[config.mk]
export PLATFORM = ihp-sg13g2
export DESIGN_NAME = match_timer
export DESIGN_NICKNAME = d
export VERILOG_FILES = /design/src/rtl/match_timer_pkg.sv /design/src/rtl/match_timer_seg7_scan.sv /design/src/rtl/match_timer.sv
export SDC_FILE = /design/constraint.sdc
export NUM_CORES = 1
export LEC_CHECK = 0
export BUFFER_PORTS_ARGS = -buffer_cell sg13g2_buf_2
export CAP_MARGIN = 20
export CORE_UTILIZATION = 29
export DETAILED_ROUTE_END_ITERATION = 6
export SYNTH_ARGS = -nofsm -noshare
export SYNTH_HDL_FRONTEND = slang
export SYNTH_SLANG_ARGS = --single-unit
[constraint.sdc]
create_clock -name clk -period 2.65 [get_ports clk]
set_clock_uncertainty 0.2 [all_clocks]
set_input_delay 0.53 -clock clk [delete_from_list [all_inputs] [get_ports clk]]
set_output_delay 0.53 -clock clk [all_outputs]
set_load 0.05 [all_outputs]
[src/rtl/match_timer_pkg.sv]
// Shared types and constants for the match timer: FSM states and the
// active-low BCD-to-7-segment table ({g..a}).
package match_timer_pkg;

    typedef enum logic [1:0] {
        ST_IDLE    = 2'd0,
        ST_RUN     = 2'd1,
        ST_PAUSE   = 2'd2,
        ST_EXPIRED = 2'd3
    } state_e;

    localparam logic [6:0] SEG_BLANK = 7'h7F;

    // Index 15 is leftmost; codes 10..15 are blank.
    localparam logic [15:0][6:0] SEG_TABLE = {
        SEG_BLANK, SEG_BLANK, SEG_BLANK, SEG_BLANK, SEG_BLANK, SEG_BLANK,
        7'b0010000, 7'b0000000, 7'b1111000, 7'b0000010, 7'b0010010,
        7'b0011001, 7'b0110000, 7'b0100100, 7'b1111001, 7'b1000000
    };

endpackage

[src/rtl/match_timer_seg7_scan.sv]
// Multiplexed 7-segment driver: free-running scan divider, one-hot-low
// anode rotation and registered segment lookup of the selected BCD digit.
module match_timer_seg7_scan
    import match_timer_pkg::*;
#(
    parameter int CLK_HZ     = 100000000,
    parameter int REFRESH_HZ = 1000,
    parameter int NDIG       = 4
) (
    input  logic              clk,
    input  logic              reset,
    input  logic [4*NDIG-1:0] count_bcd,
    input  logic              blank,
    output logic [6:0]        seg,
    output logic [NDIG-1:0]   an
);

    localparam int SCAN_DIV = CLK_HZ / REFRESH_HZ;
    localparam int DIV_W    = (SCAN_DIV > 1) ? $clog2(SCAN_DIV) : 1;
    localparam int IDX_W    = (NDIG > 1) ? $clog2(NDIG) : 1;
    localparam logic [DIV_W-1:0] DIV_LAST = DIV_W'(SCAN_DIV - 1);
    localparam logic [IDX_W-1:0] IDX_LAST = IDX_W'(NDIG - 1);

    logic [DIV_W-1:0] div_q;
    logic [IDX_W-1:0] idx_q;
    logic [6:0]       seg_q;
    logic [NDIG-1:0]  an_q;
    logic [3:0]       digit_d;

    assign digit_d = count_bcd[4*idx_q +: 4];

    always_ff @(posedge clk) begin
        if (reset) begin
            div_q <= '0;
            idx_q <= '0;
            seg_q <= SEG_BLANK;
            an_q  <= '1;
        end else begin
            if (div_q == DIV_LAST) begin
                div_q <= '0;
                idx_q <= (idx_q == IDX_LAST) ? '0 : idx_q + IDX_W'(1);
            end else begin
                div_q <= div_q + DIV_W'(1);
            end
            if (blank) begin
                seg_q <= SEG_BLANK;
                an_q  <= '1;
            end else begin
                seg_q <= SEG_TABLE[digit_d];
                an_q  <= ~(NDIG'(1) << idx_q);
            end
        end
    end

    assign seg = seg_q;
    assign an  = an_q;

endmodule

[src/rtl/match_timer.sv]
// Parametrised BCD round timer (count down to 0 or up to a target) with
// start/pause/load control; MATCH_TIMER_BLINK_EN blinks the display when expired.
module match_timer
    import match_timer_pkg::*;
#(
    parameter int CLK_HZ     = 100000000,
    parameter int TICK_HZ    = 1,
    parameter int REFRESH_HZ = 1000,
    parameter int NDIG       = 4
) (
    input  logic              clk,
    input  logic              reset,
    input  logic              load,
    input  logic [4*NDIG-1:0] load_bcd,
    input  logic              up_mode,
    input  logic              start,
    input  logic              pause,
    output logic              running,
    output logic              expired,
    output logic              expire_pulse,
    output logic [4*NDIG-1:0] count_bcd,
    output logic [6:0]        seg,
    output logic [NDIG-1:0]   an
);

    localparam int W        = 4 * NDIG;
    localparam int TICK_DIV = CLK_HZ / TICK_HZ;
    localparam int PW       = (TICK_DIV > 1) ? $clog2(TICK_DIV) : 1;
    localparam logic [PW-1:0] PRESC_LAST = PW'(TICK_DIV - 1);

    state_e         state_q;
    logic [W-1:0]   count_q;
    logic [W-1:0]   target_q;
    logic           up_q;
    logic [PW-1:0]  presc_q;
    logic           running_q;
    logic           expired_q;
    logic           pulse_q;

    logic [W-1:0]   load_val_d;
    logic [W-1:0]   step_d;
    logic           tick_d;
    logic           step_term_d;
    logic           cur_term_d;
    logic           blank_d;

    function automatic logic [W-1:0] bcd_sanitise(input logic [W-1:0] v);
        logic [W-1:0] r;
        logic [3:0]   d;
        r = '0;
        for (int i = 0; i < NDIG; i++) begin
            d = v[4*i +: 4];
            r[4*i +: 4] = (d > 4'd9) ? 4'd9 : d;
        end
        return r;
    endfunction

    function automatic logic [W-1:0] bcd_inc(input logic [W-1:0] v);
        logic [W-1:0] r;
        logic [3:0]   d;
        logic         c;
        r = v;
        c = 1'b1;
        for (int i = 0; i < NDIG; i++) begin
            d = v[4*i +: 4];
            if (c) begin
                if (d == 4'd9) begin
                    r[4*i +: 4] = 4'd0;
                end else begin
                    r[4*i +: 4] = d + 4'd1;
                    c = 1'b0;
                end
            end
        end
        return r;
    endfunction

    function automatic logic [W-1:0] bcd_dec(input logic [W-1:0] v);
        logic [W-1:0] r;
        logic [3:0]   d;
        logic         b;
        r = v;
        b = 1'b1;
        for (int i = 0; i < NDIG; i++) begin
            d = v[4*i +: 4];
            if (b) begin
                if (d == 4'd0) begin
                    r[4*i +: 4] = 4'd9;
                end else begin
                    r[4*i +: 4] = d - 4'd1;
                    b = 1'b0;
                end
            end
        end
        return r;
    endfunction

    assign load_val_d  = bcd_sanitise(load_bcd);
    assign tick_d      = (state_q == ST_RUN) && (presc_q == PRESC_LAST);
    assign step_d      = up_q ? bcd_inc(count_q) : bcd_dec(count_q);
    assign step_term_d = up_q ? (step_d == target_q) : (step_d == '0);
    assign cur_term_d  = up_q ? (count_q == target_q) : (count_q == '0);

    // A terminal tick wins over a pause arriving in the same cycle.
    always_ff @(posedge clk) begin
        if (reset) begin
            state_q   <= ST_IDLE;
            count_q   <= '0;
            target_q  <= '0;
            up_q      <= 1'b0;
            presc_q   <= '0;
            running_q <= 1'b0;
            expired_q <= 1'b0;
            pulse_q   <= 1'b0;
        end else begin
            pulse_q <= 1'b0;
            if (load) begin
                state_q   <= ST_IDLE;
                presc_q   <= '0;
                up_q      <= up_mode;
                running_q <= 1'b0;
                expired_q <= 1'b0;
                if (up_mode) begin
                    count_q  <= '0;
                    target_q <= load_val_d;
                end else begin
                    count_q <= load_val_d;
                end
            end else begin
                case (state_q)
                    ST_IDLE: begin
                        if (start) begin
                            if (cur_term_d) begin
                                state_q   <= ST_EXPIRED;
                                expired_q <= 1'b1;
                                pulse_q   <= 1'b1;
                            end else begin
                                state_q   <= ST_RUN;
                                running_q <= 1'b1;
                            end
                        end
                    end
                    ST_RUN: begin
                        presc_q <= tick_d ? '0 : presc_q + PW'(1);
                        if (tick_d) begin
                            count_q <= step_d;
                        end
                        if (tick_d && step_term_d) begin
                            state_q   <= ST_EXPIRED;
                            running_q <= 1'b0;
                            expired_q <= 1'b1;
                            pulse_q   <= 1'b1;
                        end else if (pause) begin
                            state_q   <= ST_PAUSE;
                            running_q <= 1'b0;
                        end
                    end
                    ST_PAUSE: begin
                        if (start) begin
                            state_q   <= ST_RUN;
                            running_q <= 1'b1;
                        end
                    end
                    ST_EXPIRED: begin
                    end
                    default: state_q <= ST_IDLE;
                endcase
            end
        end
    end

`ifdef MATCH_TIMER_BLINK_EN
    localparam int HALF = CLK_HZ / (2 * TICK_HZ);
    localparam int BW   = (HALF > 1) ? $clog2(HALF) : 1;
    localparam logic [BW-1:0] HALF_LAST = BW'(HALF - 1);

    logic [BW-1:0] blink_cnt_q;
    logic          blink_ph_q;

    // Phase restarts visible every time EXPIRED is entered.
    always_ff @(posedge clk) begin
        if (reset || state_q != ST_EXPIRED) begin
            blink_cnt_q <= '0;
            blink_ph_q  <= 1'b0;
        end else if (blink_cnt_q == HALF_LAST) begin
            blink_cnt_q <= '0;
            blink_ph_q  <= ~blink_ph_q;
        end else begin
            blink_cnt_q <= blink_cnt_q + BW'(1);
        end
    end

    assign blank_d = (state_q == ST_EXPIRED) && blink_ph_q;
`else
    assign blank_d = 1'b0;
`endif

    match_timer_seg7_scan #(
        .CLK_HZ    (CLK_HZ),
        .REFRESH_HZ(REFRESH_HZ),
        .NDIG      (NDIG)
    ) u_scan (
        .clk      (clk),
        .reset    (reset),
        .count_bcd(count_q),
        .blank    (blank_d),
        .seg      (seg),
        .an       (an)
    );

    assign running      = running_q;
    assign expired      = expired_q;
    assign expire_pulse = pulse_q;
    assign count_bcd    = count_q;

endmodule

# [Yosys cells after proc, flatten, opt, wreduce, memory -nomap -nowiden]
# Memory sizes are Yosys's and may differ from the RTL's. A register that Yosys moved wholly into a read port is not among the register bits.
# Index checks and enable logic that the tools add are counted.
[word_totals] memories=1 romBits=112 input_bits=22 wordCells=124 output_inout_bits=30 regBits=88
[classes] n_shift=2 bitwise=1 n_mux=57 order_cmp=4 add_sub_neg=11 eq_ne=17 reduce_logical=20
[memory_table] name="(name not given)" words=16 word_bits=7 read_ports=1 rd_clocked_by_memory_dff=1 write_ports=0 line_no="match_timer_seg7_scan.sv:49" text="seg_q <= SEG_TABLE[digit_d];"
[ops] operator="$mux W16" count=5
[ops] operator="$mux W4" count=18
[ops] operator="$eq A16 B16 Y1" count=2
[ops] operator="$logic_not A16 Y1" count=2
[ops] operator="$add A27 B1 Y27 const B" count=1
[ops] operator="$eq A27 B27 Y1 const B" count=1
[ops] operator="$mux W27" count=1
[ops] operator="$mux W1" count=23
[ops] operator="$add A17 B1 Y17 const B" count=1
[ops] operator="$eq A17 B17 Y1 const B" count=1
[ops] operator="$add A4 B1 Y4 const B" count=4
[ops] operator="$eq A4 B4 Y1 const B" count=4
[ops] operator="$gt A4 B4 Y1 const B" count=4
[ops] operator="$logic_not A4 Y1" count=4
[ops] operator="$shiftx A16 B5 Y4" count=1
[ops] operator="$sub A4 B1 Y4 const B" count=4
[ops] operator="$mux W2" count=6
[ops] operator="$ne A2 B2 Y1 const B" count=4
[ops] operator="$reduce_and A4 Y1" count=2
[ops] operator="$pmux W2 S3" count=1
[ops] operator="$reduce_bool A2 Y1" count=3
[ops] operator="$reduce_and A5 Y1" count=1
[ops] operator="$eq A2 B2 Y1 const B" count=2
[ops] operator="$not A4 Y4" count=1
[ops] operator="other kinds (12)" count=16

# [Depth between registers and ports, before layout]
# Gate-level depths: netlist (run 1).
[depth] ltp_word=11 depth_mapped=13

# [Cells and area by module]
# From an unflattened synthesis (run 1), not the netlist that was laid out.
[unflattened] hier_cells=746 hier_area_um2=11168.8
[modules_own_cells] mod="match_timer" n_inst=1 area_each_um2=8267.5 cells_per_inst=587 seq_area_each_um2=3184.3
[modules_own_cells] mod="match_timer_seg7_scan" n_inst=1 area_each_um2=2901.2 cells_per_inst=159 seq_area_each_um2=1469.7

# [Worst setup path after synthesis (run 1)]
# Ideal clock, no wire load.
[synth_timing] kind="reg2reg" start="register count_q[2], in the netlist count_bcd[2]" end="register state_q[0]" n_path_buf=4 required_ps=2321 setup_slack_ps=498 setup_ps=129 path_stages_with_launch=14 t_arrival_ps=1823 path_cell_list="dfrbpq_1 -> buf_4 -> or4_1 -> buf_2 -> nor2_1 -> buf_2 -> nand4_1 -> and4_1 -> buf_2 -> xnor2_1 -> or4_1 -> or4_1 -> a21o_1 -> a21oi_1"
[synth_via] elab_chain_len=11
[synth_rtl] item="from (decl)" line_no="match_timer.sv:32" text="logic [W-1:0] count_q;"
[synth_rtl] item="from (signal assigned)" line_no="match_timer.sv:127" text="count_q <= load_val_d;"
[synth_rtl] item="from (signal assigned)" line_no="match_timer.sv:146" text="count_q <= step_d;"
[synth_rtl] item="$eq A4 B4 Y1 or $logic_not A4 Y1 (tied branches)" line_no="match_timer.sv:67, match_timer.sv:87"
[synth_rtl] item="$mux W1 (on tied branches)" line_no="match_timer.sv:67, match_timer.sv:87"
[synth_rtl] item="$mux W1 (on tied branches) (2 in series)" line_no="match_timer.sv:66, match_timer.sv:86"
[synth_rtl] item="$mux W4 (on tied branches)" line_no="match_timer.sv:66, match_timer.sv:86"
[synth_rtl] item="$mux W16 *" line_no="match_timer.sv:100" text="assign step_d = up_q ? bcd_inc(count_q) : bcd_dec(count_q);"
[synth_rtl] item="$eq A16 B16 Y1 or $logic_not A16 Y1 (tied branches)" line_no="match_timer.sv:101" text="assign step_term_d = up_q ? (step_d == target_q) : (step_d == '0);"
[synth_rtl] item="$mux W1 *" line_no="match_timer.sv:101"
[synth_rtl] item="$logic_and A1 B1 Y1 *" line_no="match_timer.sv:148" text="if (tick_d && step_term_d) begin"
[synth_rtl] item="$ne A3 B2 Y1 (no line) or $mux W2 (tied branches)"
[synth_rtl] item="$reduce_and A4 Y1 (no line) or $pmux W2 S3 (tied branches)"
[synth_rtl] item="to (signal assigned)" line_no="match_timer.sv:107" text="state_q <= ST_IDLE;"
[synth_rtl] item="to (signal assigned)" line_no="match_timer.sv:149" text="state_q <= ST_EXPIRED;"
[synth_rtl] item="to (signal assigned)" line_no="match_timer.sv:154" text="state_q <= ST_PAUSE;"
[synth_rtl] item="to (decl)" line_no="match_timer.sv:31" text="state_e state_q;"
# Mark *: on every way between the ends. The rest lies on a longest branch, timed or not.
# A chain may end at the register's enable or synchronous reset.

# [Worst setup path in the final report (run 1)]
[layout_timing] start="register count_q[3], in the netlist count_bcd[3]" end="register running_q, in the netlist running"
[layout_via] elab_chain_len=11
[layout_rtl] item="$eq A4 B4 Y1 or $logic_not A4 Y1 (tied branches)" line_no="match_timer.sv:67, match_timer.sv:87"
[layout_rtl] item="$mux W1 (on tied branches)" line_no="match_timer.sv:67, match_timer.sv:87"
[layout_rtl] item="$mux W1 (on tied branches) (2 in series)" line_no="match_timer.sv:66, match_timer.sv:86"
[layout_rtl] item="$mux W4 (on tied branches)" line_no="match_timer.sv:66, match_timer.sv:86"
[layout_rtl] item="$mux W16" line_no="match_timer.sv:100"
[layout_rtl] item="$eq A16 B16 Y1 or $logic_not A16 Y1 (tied branches)" line_no="match_timer.sv:101"
[layout_rtl] item="$mux W1" line_no="match_timer.sv:101"
[layout_rtl] item="$logic_and A1 B1 Y1" line_no="match_timer.sv:148"
[layout_rtl] item="$ne A3 B2 Y1 (no line) or $mux W1 (tied branches)"
[layout_rtl] item="$reduce_and A5 Y1 (no line) or $pmux W1 S3 (tied branches)"
[layout_rtl] item="to (signal assigned)" line_no="match_timer.sv:112" text="running_q <= 1'b0;"
[layout_rtl] item="to (signal assigned)" line_no="match_timer.sv:150" text="running_q <= 1'b0;"
[layout_rtl] item="to (signal assigned)" line_no="match_timer.sv:155" text="running_q <= 1'b0;"
[layout_rtl] item="to (decl)" line_no="match_timer.sv:36" text="logic running_q;"
# Parallel ways exist; a longest one is shown, timed or not.

==> out/results.md, run 1 <==
| Metric | This run |
|:---|:---|
| Tapcells | 0 |
| Number of setup violations in the final report | 0 |
| Detail Route Antenna Nets | 0 |
| Number of fill cells in the layout | 2594 |
| Starting density of the core | 0.298 |
| Endpoint class of the critical path | register |
| Minimum clock period | 2.41 ns |
| RSZ-0062 raised after global routing | no |
| Setup tns final | 0 ns |
| Xor and xnor fraction of the mapped netlist area | 0.0962 |
| Hold-fix buffers at CTS | 0 |
| Core ar. | 39500 µm² |
| Clock H-tree levels | 4 |
| Post-synthesis compound-gate area fraction | 0.107 |
| Sink Count | 95 |
| Largest cells by area after synthesis | sg13g2_dfrbpq_1 40%, sg13g2_nor2_1 6.8%, sg13g2_xnor2_1 5.1% |
| Top cell type's share of synthesized area | 0.396 |
| Type of the tightest min-delay check | reg -> reg |
| Layout cell share with drive strength beyond 1 | 0.0866 |
| Number of different library cells in the post-synthesis netlist | 36 |
| Clock Pin Slew Worst Setup and Hold Paths | 0.03 ns |
| First-pass iteration count of the detailed router | 5 |
| Leading register cell type out of synthesis | sg13g2_dfrbpq_1 |
| Final worst-path cycle share | 0.910 |
| Chip Width | 236 µm |
| Gate count of the mapped netlist | 812 |
| Worst EP arrival | 2.40 ns |
| Sequential area share after synthesis | 0.396 |
| Crit path max fanout | 8 |
| Largest family of logic cells by synthesized area | simple AND/OR/NAND/NOR gates |
| Clock tree from TritonCTS | built |
| Total global routing track utilization | 0.0609 |
| Total Power | 3.74 mW |
| Total power per unit cell area | 277 nW/µm² |
| Relative slew slack | 0.857 |
| Count of maximum capacitance violations | 0 |
| Critical path start-end classification | reg -> reg |
| Number of buffers between clock root and the deepest sink | 2 |
| FP Rows | 52 |
| Element type at the critical path start | register |
| Number of remaining DRC errors | 0 |
| Number of inserted diodes | 0 |
| Register bit count reported by yosys | 95 |
| Worst reg-to-reg setup slack | 0.24 ns |
| Cell taking the most area after synthesis | sg13g2_dfrbpq_1 |
| Total setup buffers inserted after CTS | 0 |
| Detail Route Metal4 WL | 1050 µm |
| Metal3 routed WL | 11200 µm |
| Synthesized area per cell | 14.5 µm² |
| Most frequently used cell type in the post-synthesis netlist | sg13g2_nor2_1 |
| Slew at the pin closest to its max-slew limit | 0.359 ns |
| Area of all placed cells without fillers | 13500 µm² |
| Timing-limited maximum frequency | 415 MHz |
| Cell types with the highest counts after synthesis | 110 x sg13g2_nor2_1, 95 x sg13g2_dfrbpq_1, 81 x sg13g2_nand2_1, 46 x sg13g2_o21ai_1 |
| Final-report max-slew violation count | 0 |
| First-pass GRT wire length | 38800 µm |
| Overall routed net length | 25200 µm |
| # nets final | 993 |
| Count of final hold-check violations | 0 |
| Vias per cell | 6.17 |
| Multiplexer share of the synthesized area | 0.0191 |
| HPWL reported at the end of detailed placement | 20100 µm |
| Standard cell area after detailed placement | 12800 µm² |
| Boundary Pins | 52 |
| Largest voltage drop on the vdd net | 0.00411 V |
| Critical path required time | 2.64 ns |
| Total global routing overflow | 0 |
| Number of max-fanout violations in the final report | 1 |
| CTS Buf Count | 17 |
| Vias after detailed routing | 5987 |
| Failing checks | fanout limit |
| Detailed-routing wirelength on Metal2 | 12800 µm |
| Chip Height | 236 µm |
| Post-synthesis instance area | 11800 µm² |
| DR WL/cell | 25.9 µm |
| Synthesis-to-finish area growth | 14.9% |
| Initial detailed-routing violation count | 410 |
| Die Outline Area | 55900 µm² |
| Largest net degree at the start of global routing | 17 |
| Area fraction in and, or, nand and nor cells after synthesis | 0.317 |
| Run status | complete, but fails checks |
| Routability congestion estimate | 0.512 |
| Clk Tree Root Cell | sg13g2_buf_8 |
| Antenna violations before repair | 0 |
| Via count of the first global-routing pass | 5932 |
| Yosys synthesis warning count | 1 |
| Buffers on Ports | 51 |
| Lkg Pwr | 1670 nW |
| Cells resized by post-CTS repair | 0 |
| Clock latency of the later-clocked register in the worst-skew pair | 0.31 ns |
## registers in the layout (all words and copies together) (netlist names)
register and flops:
count_bcd 16, expire_pulse 1, expired 1, presc_q 27
running 1, state_q 2, target_q 16, u_scan.an 4
u_scan.div_q 17, u_scan.idx_q 2, u_scan.seg 7, up_q 1
## cell usage in the layout, fill, tap and decap left out, types with 10 or more instances in the layout
cell type | Yosys | final
sg13g2_nor2_1 | 110 | 110
sg13g2_dfrbpq_1 | 95 | 95
sg13g2_tiehi | 1 | 95
sg13g2_nand2_1 | 81 | 81
sg13g2_buf_1 | 44 | 59
sg13g2_buf_2 | 15 | 55
sg13g2_o21ai_1 | 46 | 46
sg13g2_a21oi_1 | 44 | 44
sg13g2_xnor2_1 | 41 | 41
sg13g2_xor2_1 | 37 | 37
sg13g2_nand4_1 | 32 | 32
sg13g2_inv_1 | 27 | 28
sg13g2_nor3_1 | 27 | 27
sg13g2_nand3_1 | 22 | 22
sg13g2_nand2b_1 | 21 | 21
sg13g2_nor4_1 | 20 | 20
sg13g2_and2_1 | 16 | 16
sg13g2_a22oi_1 | 16 | 16
sg13g2_nor2b_1 | 16 | 16
sg13g2_buf_16 | 0 | 16
sg13g2_and4_1 | 13 | 13
sg13g2_and3_1 | 11 | 11
sg13g2_or2_1 | 10 | 10
sg13g2_a221oi_1 | 10 | 10
sg13g2_a21o_1 | 10 | 10
## logic make-up (layout without fill, tap and decap cells)
family | after synthesis | after routing
AND/OR/NAND/NOR | 409 | 409
AO/OA/AOI/OAI | 126 | 126
flip-flops | 95 | 95
buffers and inverters | 95 | 159
XOR/XNOR | 78 | 78
multiplexers | 8 | 8
other | 1 | 95
## worst max-delay path, cell delays in order, from the launching register on
cell and delay (ns):
sg13g2_dfrbpq_1 0.25, sg13g2_buf_2 0.16, sg13g2_nor2b_2 0.18, sg13g2_and4_1 0.26, sg13g2_buf_2 0.16, sg13g2_buf_1 0.11, sg13g2_a22oi_1 0.12, sg13g2_o21ai_1 0.15
sg13g2_nand3_1 0.24, sg13g2_nor4_1 0.20, sg13g2_a21oi_1 0.15, sg13g2_a21o_1 0.13
## report_power, final
group / switching (mW) / internal [mW]
clock network: 0.441 / 0.905
registers: 0.0273 / 1.97
logic: 0.260 / 0.133
total: 0.728 / 3.01
## routing by layer
layer | vias up | track usage | share of wire
Metal1 | 3085 | - | -
Metal2 | 2722 | 0.148 | 0.51
Metal3 | 169 | 0.0988 | 0.45
Metal4 | 11 | 0.00124 | 0.042
Metal5 | - | 0 | 0.0033
## area by class of cell
type                            instances  area [µm²]  area share
Inverter                               27         147      0.0109
Clock inverter                          1        5.44    0.000403
Sequential cell                        95        4650       0.344
Tie cell                               95         689      0.0510
Timing Repair Buffer                  114         927      0.0686
Clock buffer                           17         749      0.0554
Multi-Input combinational cell        621        6340       0.469
## worst paths after layout
check                                     to  cells after the start       startpoint
worst min register to register  u_scan.an[3]                      1  u_scan.idx_q[1]
worst max-delay path                 running                     11     count_bcd[3]
worst max register to register       running                     11     count_bcd[3]
worst min-delay path            u_scan.an[3]                      1  u_scan.idx_q[1]
## metrics by stage
stage	cells	setup WS [ns]	utilization	hold WS, ns
finish	970	0.239	0.342	0.104
global route	970	0.110	0.342	0.131
CTS	970	0.293	0.342	0.103
detailed placement	952	0.299	0.323	0.0925
global placement	952	0.385	0.323	0.0943
floorplan	906	0.498	-	0.0809
No activity file was read; power rests on OpenSTA's default activity.
==> run 2: changes to the inputs <==
--- a/config.mk
+++ b/config.mk
@@ -5,6 +5,7 @@
 export SDC_FILE = /design/constraint.sdc
 export NUM_CORES = 1
 export LEC_CHECK = 0
+export ABC_AREA = 1
 export BUFFER_PORTS_ARGS = -buffer_cell sg13g2_buf_2
 export CAP_MARGIN = 20
 export CORE_UTILIZATION = 29
==> run 2 against run 1 <==
Net effect: setup slack better by 0.045 ns; the flow still finishes with violations (fanout limit); critical path type unchanged; global-route usage down 0.28 points; wire length down 9.6%; cell count up 5.1%; combinational power up 6.6%; synthesized cell count up 4.6%; first-iteration DRC count down 19%; utilization up 0.88 points; final area down 5.1%; maximum frequency up 1.9%; die area down 6.1%.
==> out/results.md, run 2 <==
| Metric | This run | Change |
|:---|:---|:---|
| Run status | complete, but fails checks | unchanged |
| Failing checks | fanout limit | unchanged |
| Register bit count reported by yosys | 95 | unchanged |
| DR WL/cell | 22.3 µm | was 25.9 µm |
| Routability congestion estimate | 0.463 | was 0.512 |
| Register containing the most flip-flops in the final layout | presc_q | unchanged |
| Number of fill cells in the layout | 2447 | was 2594 |
| Number of remaining DRC errors | 0 | unchanged |
| Chip Width | 229 µm | was 236 µm |
| Critical path required time | 2.62 ns | was 2.64 ns |
| Total global routing track utilization | 0.0581 | was 0.0609 |
| Die Outline Area | 52500 µm² | was 55900 µm² |
| Hold path startpoint | u_scan.div_q[0] | was u_scan.idx_q[1] |
| Tapcells | 0 | unchanged |
| Leading register cell type out of synthesis | sg13g2_dfrbpq_1 | unchanged |
| Final worst-path cycle share | 0.893 | was 0.910 |
| FF-to-FF Start | count_bcd[1] | was count_bcd[3] |
| Chip Height | 229 µm | was 236 µm |
| Cell types with the highest counts after synthesis | 167 x sg13g2_nand2_1, 119 x sg13g2_inv_1, 107 x sg13g2_nor2_1, 95 x sg13g2_dfrbpq_1, 62 x sg13g2_nand3_1 | was 110 x sg13g2_nor2_1, 95 x sg13g2_dfrbpq_1, 81 x sg13g2_nand2_1, 46 x sg13g2_o21ai_1 |
| Initial detailed-routing violation count | 331 | was 410 |
| Sink Count | 95 | unchanged |
| Total power per unit cell area | 295 nW/µm² | was 277 nW/µm² |
| Largest voltage drop on the vdd net | 0.00621 V | was 0.00411 V |
| Sequential area share after synthesis | 0.426 | was 0.396 |
| Worst hold margin | 0.0686 ns | was 0.104 ns |
| Total global routing overflow | 0 | unchanged |
| Largest net degree at the start of global routing | 17 | unchanged |
| Most frequent cells in the layout | 167 x sg13g2_nand2_1, 120 x sg13g2_inv_1, 106 x sg13g2_nor2_1, 95 x sg13g2_dfrbpq_1, 95 x sg13g2_tiehi | was 110 x sg13g2_nor2_1, 95 x sg13g2_dfrbpq_1, 95 x sg13g2_tiehi, 81 x sg13g2_nand2_1, 59 x sg13g2_buf_1 |
| Top cell type's share of synthesized area | 0.426 | was 0.396 |
| Most frequently used cell type in the post-synthesis netlist | sg13g2_nand2_1 | was sg13g2_nor2_1 |
| Total Power | 3.79 mW | was 3.74 mW |
| Registers with the highest flip-flop counts | presc_q: 27 flops, u_scan.div_q: 17 flops | unchanged |
| CTS Buf Count | 17 | unchanged |
| Number of setup violations in the final report | 0 | unchanged |
| Endpoint class of the critical path | register | unchanged |
| Detail Route Antenna Nets | 0 | unchanged |
| Setup tns final | 0 ns | unchanged |
| Slew at the pin closest to its max-slew limit | 0.322 ns | was 0.359 ns |
| Gate count of the mapped netlist | 849 | was 812 |
| Starting density of the core | 0.299 | was 0.298 |
| Number of different library cells in the post-synthesis netlist | 32 | was 36 |
| Clock H-tree levels | 4 | unchanged |
| Count of maximum capacitance violations | 0 | unchanged |
| Count of final hold-check violations | 0 | unchanged |
| Post-synthesis compound-gate area fraction | 0.0979 | was 0.107 |
| Critical register-to-register path endpoint | running | unchanged |
| Post-synthesis instance area | 10900 µm² | was 11800 µm² |
| Hold-fix buffers at CTS | 0 | unchanged |
| Cell taking the most area after synthesis | sg13g2_dfrbpq_1 | unchanged |
| Boundary Pins | 52 | unchanged |
| Timing-limited maximum frequency | 423 MHz | was 415 MHz |
| Clock Pin Slew Worst Setup and Hold Paths | 0.03 ns | about the same |
| Relative slew slack | 0.872 | was 0.857 |
| Worst reg-to-reg setup slack | 0.28 ns | was 0.24 ns |
| Layout cell share with drive strength beyond 1 | 0.103 | was 0.0866 |
| Largest family of logic cells by synthesized area | simple AND/OR/NAND/NOR gates | unchanged |
| Area fraction in and, or, nand and nor cells after synthesis | 0.364 | was 0.317 |
| Number of max-fanout violations in the final report | 1 | unchanged |
| Via count of the first global-routing pass | 5594 | was 5932 |
| Lkg Pwr | 1520 nW | was 1670 nW |
| Xor and xnor fraction of the mapped netlist area | 0.0199 | was 0.0962 |
| First-pass GRT wire length | 35100 µm | was 38800 µm |
| Vias per cell | 5.68 | was 6.17 |
| Synthesis-to-finish area growth | 17.3% | was 14.9% |
| Worst EP arrival | 2.34 ns | was 2.40 ns |
| Worst hold stages | 1 | unchanged |
| First-pass iteration count of the detailed router | 4 | was 5 |
| Number of flip-flops under the largest register name | 27 | unchanged |
| Element type at the critical path start | register | unchanged |
| Clk Tree Root Cell | sg13g2_buf_8 | unchanged |
| Yosys synthesis warning count | 1 | unchanged |
| Clock latency of the later-clocked register in the worst-skew pair | 0.31 ns | about the same |
| Type of the tightest min-delay check | reg -> reg | unchanged |
| Clock tree from TritonCTS | built | unchanged |
| HPWL reported at the end of detailed placement | 18300 µm | was 20100 µm |
| Synthesized area per cell | 12.9 µm² | was 14.5 µm² |
| # nets final | 1042 | was 993 |
| Core ar. | 36600 µm² | was 39500 µm² |
| Largest cells by area after synthesis | sg13g2_dfrbpq_1 43%, sg13g2_nand2_1 11%, sg13g2_nor2_1 7.1% | was sg13g2_dfrbpq_1 40%, sg13g2_nor2_1 6.8%, sg13g2_xnor2_1 5.1% |
| Critical path start-end classification | reg -> reg | unchanged |
| Antenna violations before repair | 0 | unchanged |
| Buffers on Ports | 51 | unchanged |
| Placement-stage worst setup slack | 0.269 ns | was 0.299 ns |
| Minimum clock period | 2.37 ns | was 2.41 ns |
| Commonest non-fill, non-tap cell in the layout | sg13g2_nand2_1 | was sg13g2_nor2_1 |
| FP Rows | 50 | was 52 |
| Number of buffers between clock root and the deepest sink | 2 | unchanged |
| Multiplexer share of the synthesized area | 0 | was 0.0191 |
| Depth of the worst register-to-register path | 17 | was 11 |
| Final-report max-slew violation count | 0 | unchanged |
| Post-route setup slack | 0.284 ns | was 0.239 ns |
| Number of inserted diodes | 0 | unchanged |
| End point of the worst hold path | u_scan.div_q[0] | was u_scan.an[3] |
| Crit path max fanout | 8 | unchanged |
| Overall routed net length | 22700 µm | was 25200 µm |
| Vias after detailed routing | 5788 | was 5987 |
run 2: cell types whose count changed in the layout (fill, tap and decap cells not counted), moves of 24 or more:
cell | previous run | this run
sg13g2_xnor2_1 | 41 | 10
sg13g2_nand3_1 | 22 | 62
sg13g2_buf_1 | 59 | 35
sg13g2_inv_1 | 28 | 120
sg13g2_nand2_1 | 81 | 167
sg13g2_xor2_1 | 37 | 5
sg13g2_nor3_1 | 27 | 54
run 2: per-stage QoR:
stage,cells,util,cell area [µm²]
after detailed placement,995,0.328,12000
after global routing,1019,0.351,12800
final,1019,0.351,12800
after global placement,995,0.328,12000
after CTS,1013,0.349,12800
after floorplan,943,-,11600
run 2: worst max-delay path by stage:
stage | start | to | slack [ns] | cells after the start
finish | count_bcd[1] | running | 0.28 | 17
global route | count_bcd[2] | running | -0.005 | 17
CTS | count_bcd[2] | running | 0.23 | 19
detailed placement | count_bcd[1] | running | 0.27 | 19
global placement | count_bcd[1] | running | 0.39 | 19
floorplan | count_bcd[3] | running | 0.50 | 22
run 2: area by class of cell:
cell class | instances | area (µm²) | share of cell area
Clock buffer | 17 | 749 | 0.0584
Clock inverter | 1 | 5.44 | 0.000425
Inverter | 125 | 695 | 0.0542
Multi-Input combinational cell | 597 | 5270 | 0.411
Sequential cell | 95 | 4650 | 0.363
Tie cell | 95 | 689 | 0.0538
Timing Repair Buffer | 89 | 755 | 0.0589
run 2: power by group:
part           switching [mW]  internal (mW)
logic                   0.287          0.131
registers              0.0364           1.98
clock network           0.440          0.905
run 2: logic make-up after synthesis:
family / after synthesis
xor gates and xnor gates: 15
AOI/OAI and AO/OA: 107
other: 1
and+or+nand+nor: 475
DFF: 95
buffers and inverters: 156
run 2: repair_timing:
item | CTS | global route
setup buffers | 0 | 6
resized for setup | 0 | 1
endpoints found under the setup margin | 0 | 3
run 2: worst max-delay path: stages, from the launching register on:
cell and delay (ns):
sg13g2_dfrbpq_1 0.26, sg13g2_nor2_2 0.14, sg13g2_nand3_1 0.15, sg13g2_nand2_1 0.13
sg13g2_nand2b_1 0.12, sg13g2_xnor2_1 0.13, sg13g2_nand4_1 0.17, sg13g2_nor3_1 0.18
sg13g2_nand2_1 0.08, sg13g2_nor3_1 0.13, sg13g2_nand3_1 0.10, sg13g2_nand2_1 0.07
sg13g2_nand2_2 0.05, sg13g2_nand3_1 0.09, sg13g2_nand2_2 0.07, sg13g2_nor2b_1 0.06
sg13g2_nor2b_1 0.04, sg13g2_nor2_1 0.06
run 2: metal layers:
metal   share of wire  wire (µm)  global-route usage
Metal5        0.00070         16                   0
Metal4          0.048       1090             0.00241
Metal3           0.43       9750              0.0906
Metal2           0.52      11900               0.145
==> run 3: changes to the inputs <==
--- a/config.mk
+++ b/config.mk
@@ -8,8 +8,9 @@
 export ABC_AREA = 1
 export BUFFER_PORTS_ARGS = -buffer_cell sg13g2_buf_2
 export CAP_MARGIN = 20
-export CORE_UTILIZATION = 29
+export CORE_UTILIZATION = 60
 export DETAILED_ROUTE_END_ITERATION = 6
+export PLACE_DENSITY = 0.82
 export SYNTH_ARGS = -nofsm -noshare
 export SYNTH_HDL_FRONTEND = slang
 export SYNTH_SLANG_ARGS = --single-unit
==> run 3 against run 2 <==
Net effect: the flow still finishes with violations (fanout limit); setup slack improved by 0.020 ns; sequential power about the same; worst hold slack improved by 0.0057 ns; die area is 45% lower; non-clock buffer count fell by 9; critical path type unchanged; critical endpoint unchanged; largest power group unchanged.
==> out/results.md, run 3 (synthesis results as in run 2) <==
| Metric | This run | Change |
|:---|:---|:---|
| Tapcells | 0 | unchanged |
| CTS Buf Count | 17 | unchanged |
| Register containing the most flip-flops in the final layout | presc_q | unchanged |
| Final worst-path cycle share | 0.885 | was 0.893 |
| Placement-stage worst setup slack | 0.281 ns | was 0.269 ns |
| HPWL reported at the end of detailed placement | 16500 µm | was 18300 µm |
| Worst hold margin | 0.0743 ns | was 0.0686 ns |
| Die Outline Area | 28900 µm² | was 52500 µm² |
| First-pass iteration count of the detailed router | 5 | was 4 |
| Total power per unit cell area | 261 nW/µm² | was 295 nW/µm² |
| Layout Cells excl Fill | 1010 | was 1019 |
| Layout cell share with drive strength beyond 1 | 0.104 | was 0.103 |
| Critical register-to-register path endpoint | running | unchanged |
| Critical path required time | 2.66 ns | was 2.62 ns |
| Chip Height | 170 µm | was 229 µm |
| Worst setup path start | count_bcd[0] | was count_bcd[1] |
| Endpoint class of the critical path | register | unchanged |
| Number of setup violations in the final report | 0 | unchanged |
| Standard cell area after detailed placement | 12000 µm² | about the same |
| Chip Width | 170 µm | was 229 µm |
| FF-to-FF Start | count_bcd[0] | was count_bcd[1] |
| Final-report max-slew violation count | 0 | unchanged |
| Clock Pin Slew Worst Setup and Hold Paths | 0.04 ns | was 0.03 ns |
| Total global routing overflow | 0 | unchanged |
| Relative slew slack | 0.871 | was 0.872 |
| Sink Count | 95 | unchanged |
| Clock H-tree levels | 4 | unchanged |
| DR WL/cell | 20.3 µm | was 22.3 µm |
| Type of the tightest min-delay check | reg -> reg | unchanged |
| Buffers on Ports | 51 | unchanged |
| Routability congestion estimate | 0.556 | was 0.463 |
| Via count of the first global-routing pass | 5740 | was 5594 |
| Count of final hold-check violations | 0 | unchanged |
| Initial detailed-routing violation count | 394 | was 331 |
| Lkg Pwr | 377 nW | was 1520 nW |
| Timing-limited maximum frequency | 426 MHz | was 423 MHz |
| Count of maximum capacitance violations | 0 | unchanged |
| Largest net degree at the start of global routing | 17 | unchanged |
| Number of fill cells in the layout | 956 | was 2447 |
| Detail Route Antenna Nets | 0 | unchanged |
| Clock tree from TritonCTS | built | unchanged |
| Total global routing track utilization | 0.101 | was 0.0581 |
| Antenna violations before repair | 0 | unchanged |
| Slew at the pin closest to its max-slew limit | 0.324 ns | was 0.322 ns |
| Setup tns final | 0 ns | unchanged |
| First-pass GRT wire length | 34100 µm | was 35100 µm |
| Number of inserted diodes | 0 | unchanged |
| Number of remaining DRC errors | 0 | unchanged |
| Registers with the highest flip-flop counts | presc_q: 27 flops, u_scan.div_q: 17 flops | unchanged |
| Overall routed net length | 20500 µm | was 22700 µm |
| Final Util | 0.698 | was 0.351 |
| Cell count after placement | 990 | was 995 |
| Minimum clock period | 2.35 ns | was 2.37 ns |
| Commonest non-fill, non-tap cell in the layout | sg13g2_nand2_1 | unchanged |
| Number of buffers between clock root and the deepest sink | 2 | unchanged |
| Clk Tree Root Cell | sg13g2_buf_4 | was sg13g2_buf_8 |
| Total Power | 3.24 mW | was 3.79 mW |
| Hold-fix buffers at CTS | 0 | unchanged |
| Depth of the worst register-to-register path | 21 | was 17 |
| Worst reg-to-reg setup slack | 0.30 ns | was 0.28 ns |
| FP Rows | 35 | was 50 |
| Area of all placed cells without fillers | 12400 µm² | was 12800 µm² |
| Post-route setup slack | 0.304 ns | was 0.284 ns |
| Most frequent cells in the layout | 167 x sg13g2_nand2_1, 120 x sg13g2_inv_1, 107 x sg13g2_nor2_1, 95 x sg13g2_dfrbpq_1, 95 x sg13g2_tiehi | was 167 x sg13g2_nand2_1, 120 x sg13g2_inv_1, 106 x sg13g2_nor2_1, 95 x sg13g2_dfrbpq_1, 95 x sg13g2_tiehi |
| Run status | complete, but fails checks | unchanged |
| RSZ-0062 raised after global routing | no |  |
| Largest voltage drop on the vdd net | 0.00947 V | was 0.00621 V |
| Vias after detailed routing | 5788 | unchanged |
| Failing checks | fanout limit | unchanged |
| Number of max-fanout violations in the final report | 1 | unchanged |
| Crit path max fanout | 8 | unchanged |
| Worst EP arrival | 2.36 ns | was 2.34 ns |
| Boundary Pins | 52 | unchanged |
| Hold path startpoint | u_scan.div_q[0] | unchanged |
| Core ar. | 17800 µm² | was 36600 µm² |
| Starting density of the core | 0.615 | was 0.299 |
| Critical path start-end classification | reg -> reg | unchanged |
| Element type at the critical path start | register | unchanged |
| Clock latency of the later-clocked register in the worst-skew pair | 0.34 ns | was 0.31 ns |
| Vias per cell | 5.73 | was 5.68 |
| Synthesis-to-finish area growth | 13.5% | was 17.3% |
| Crit path to | running | unchanged |
| # nets final | 1033 | was 1042 |
| Number of flip-flops under the largest register name | 27 | unchanged |
-- run 3: cell types whose count changed in the layout (fill, tap and decap cells not counted), sizes merged --
| cell | delta |
|---|---|
| buf | -9 |
-- run 3: area by class of cell --
class / count / area, µm² / area share
Inverter: 125 / 695 / 0.0560
Tie cell: 95 / 689 / 0.0556
Clock buffer: 17 / 392 / 0.0316
Clock inverter: 1 / 5.44 / 0.000439
Multi-Input combinational cell: 597 / 5270 / 0.425
Sequential cell: 95 / 4650 / 0.375
Timing Repair Buffer: 80 / 700 / 0.0564
-- run 3: worst min-delay path by stage --
stage | end | cells past startpoint
after floorplan | u_scan.div_q[0] | 1
after global placement | u_scan.div_q[0] | 1
after detailed placement | u_scan.div_q[0] | 1
after CTS | u_scan.div_q[0] | 1
after global routing | u_scan.div_q[0] | 1
final | u_scan.div_q[0] | 1
-- run 3: power by group --
group          internal (mW)  switching (mW)
sequential              1.98          0.0335
clock                  0.456           0.353
combinational          0.130           0.286
total                   2.57           0.673
-- run 3: worst max-delay path, cell delays in order (launching register included) --
cell and delay [ns]:
sg13g2_dfrbpq_1 0.19, sg13g2_buf_2 0.13, sg13g2_nand2_1 0.06, sg13g2_inv_1 0.07, sg13g2_nand3_1 0.15, sg13g2_nor3_2 0.17
sg13g2_nand2_2 0.10, sg13g2_inv_1 0.07, sg13g2_nand2_1 0.14, sg13g2_nand3_1 0.12, sg13g2_nand2_2 0.10, sg13g2_nand2_1 0.07
sg13g2_nand2_1 0.06, sg13g2_nor2_1 0.10, sg13g2_nand3_1 0.10, sg13g2_nand2_1 0.06, sg13g2_nand2_2 0.05, sg13g2_nand3_1 0.08
sg13g2_nand2_2 0.06, sg13g2_nor2b_1 0.06, sg13g2_nor2b_1 0.04, sg13g2_nor2_1 0.05
-- run 3: per-layer routing --
| metal | share of wire | routed length (µm) | up-vias | track usage |
|---|---|---|---|---|
| Metal4 | 0.051 | 1040 | 0 | 0.00190 |
| Metal1 | - | - | 3069 | - |
| Metal3 | 0.42 | 8640 | 188 | 0.153 |
| Metal5 | 0 | 0 | - | 0 |
| Metal2 | 0.53 | 10800 | 2531 | 0.261 |
-- run 3: what timing repair did --
action	CTS	global route
setup buffers	0	2
gates resized for setup	0	1
endpoints found under the setup margin	0	3
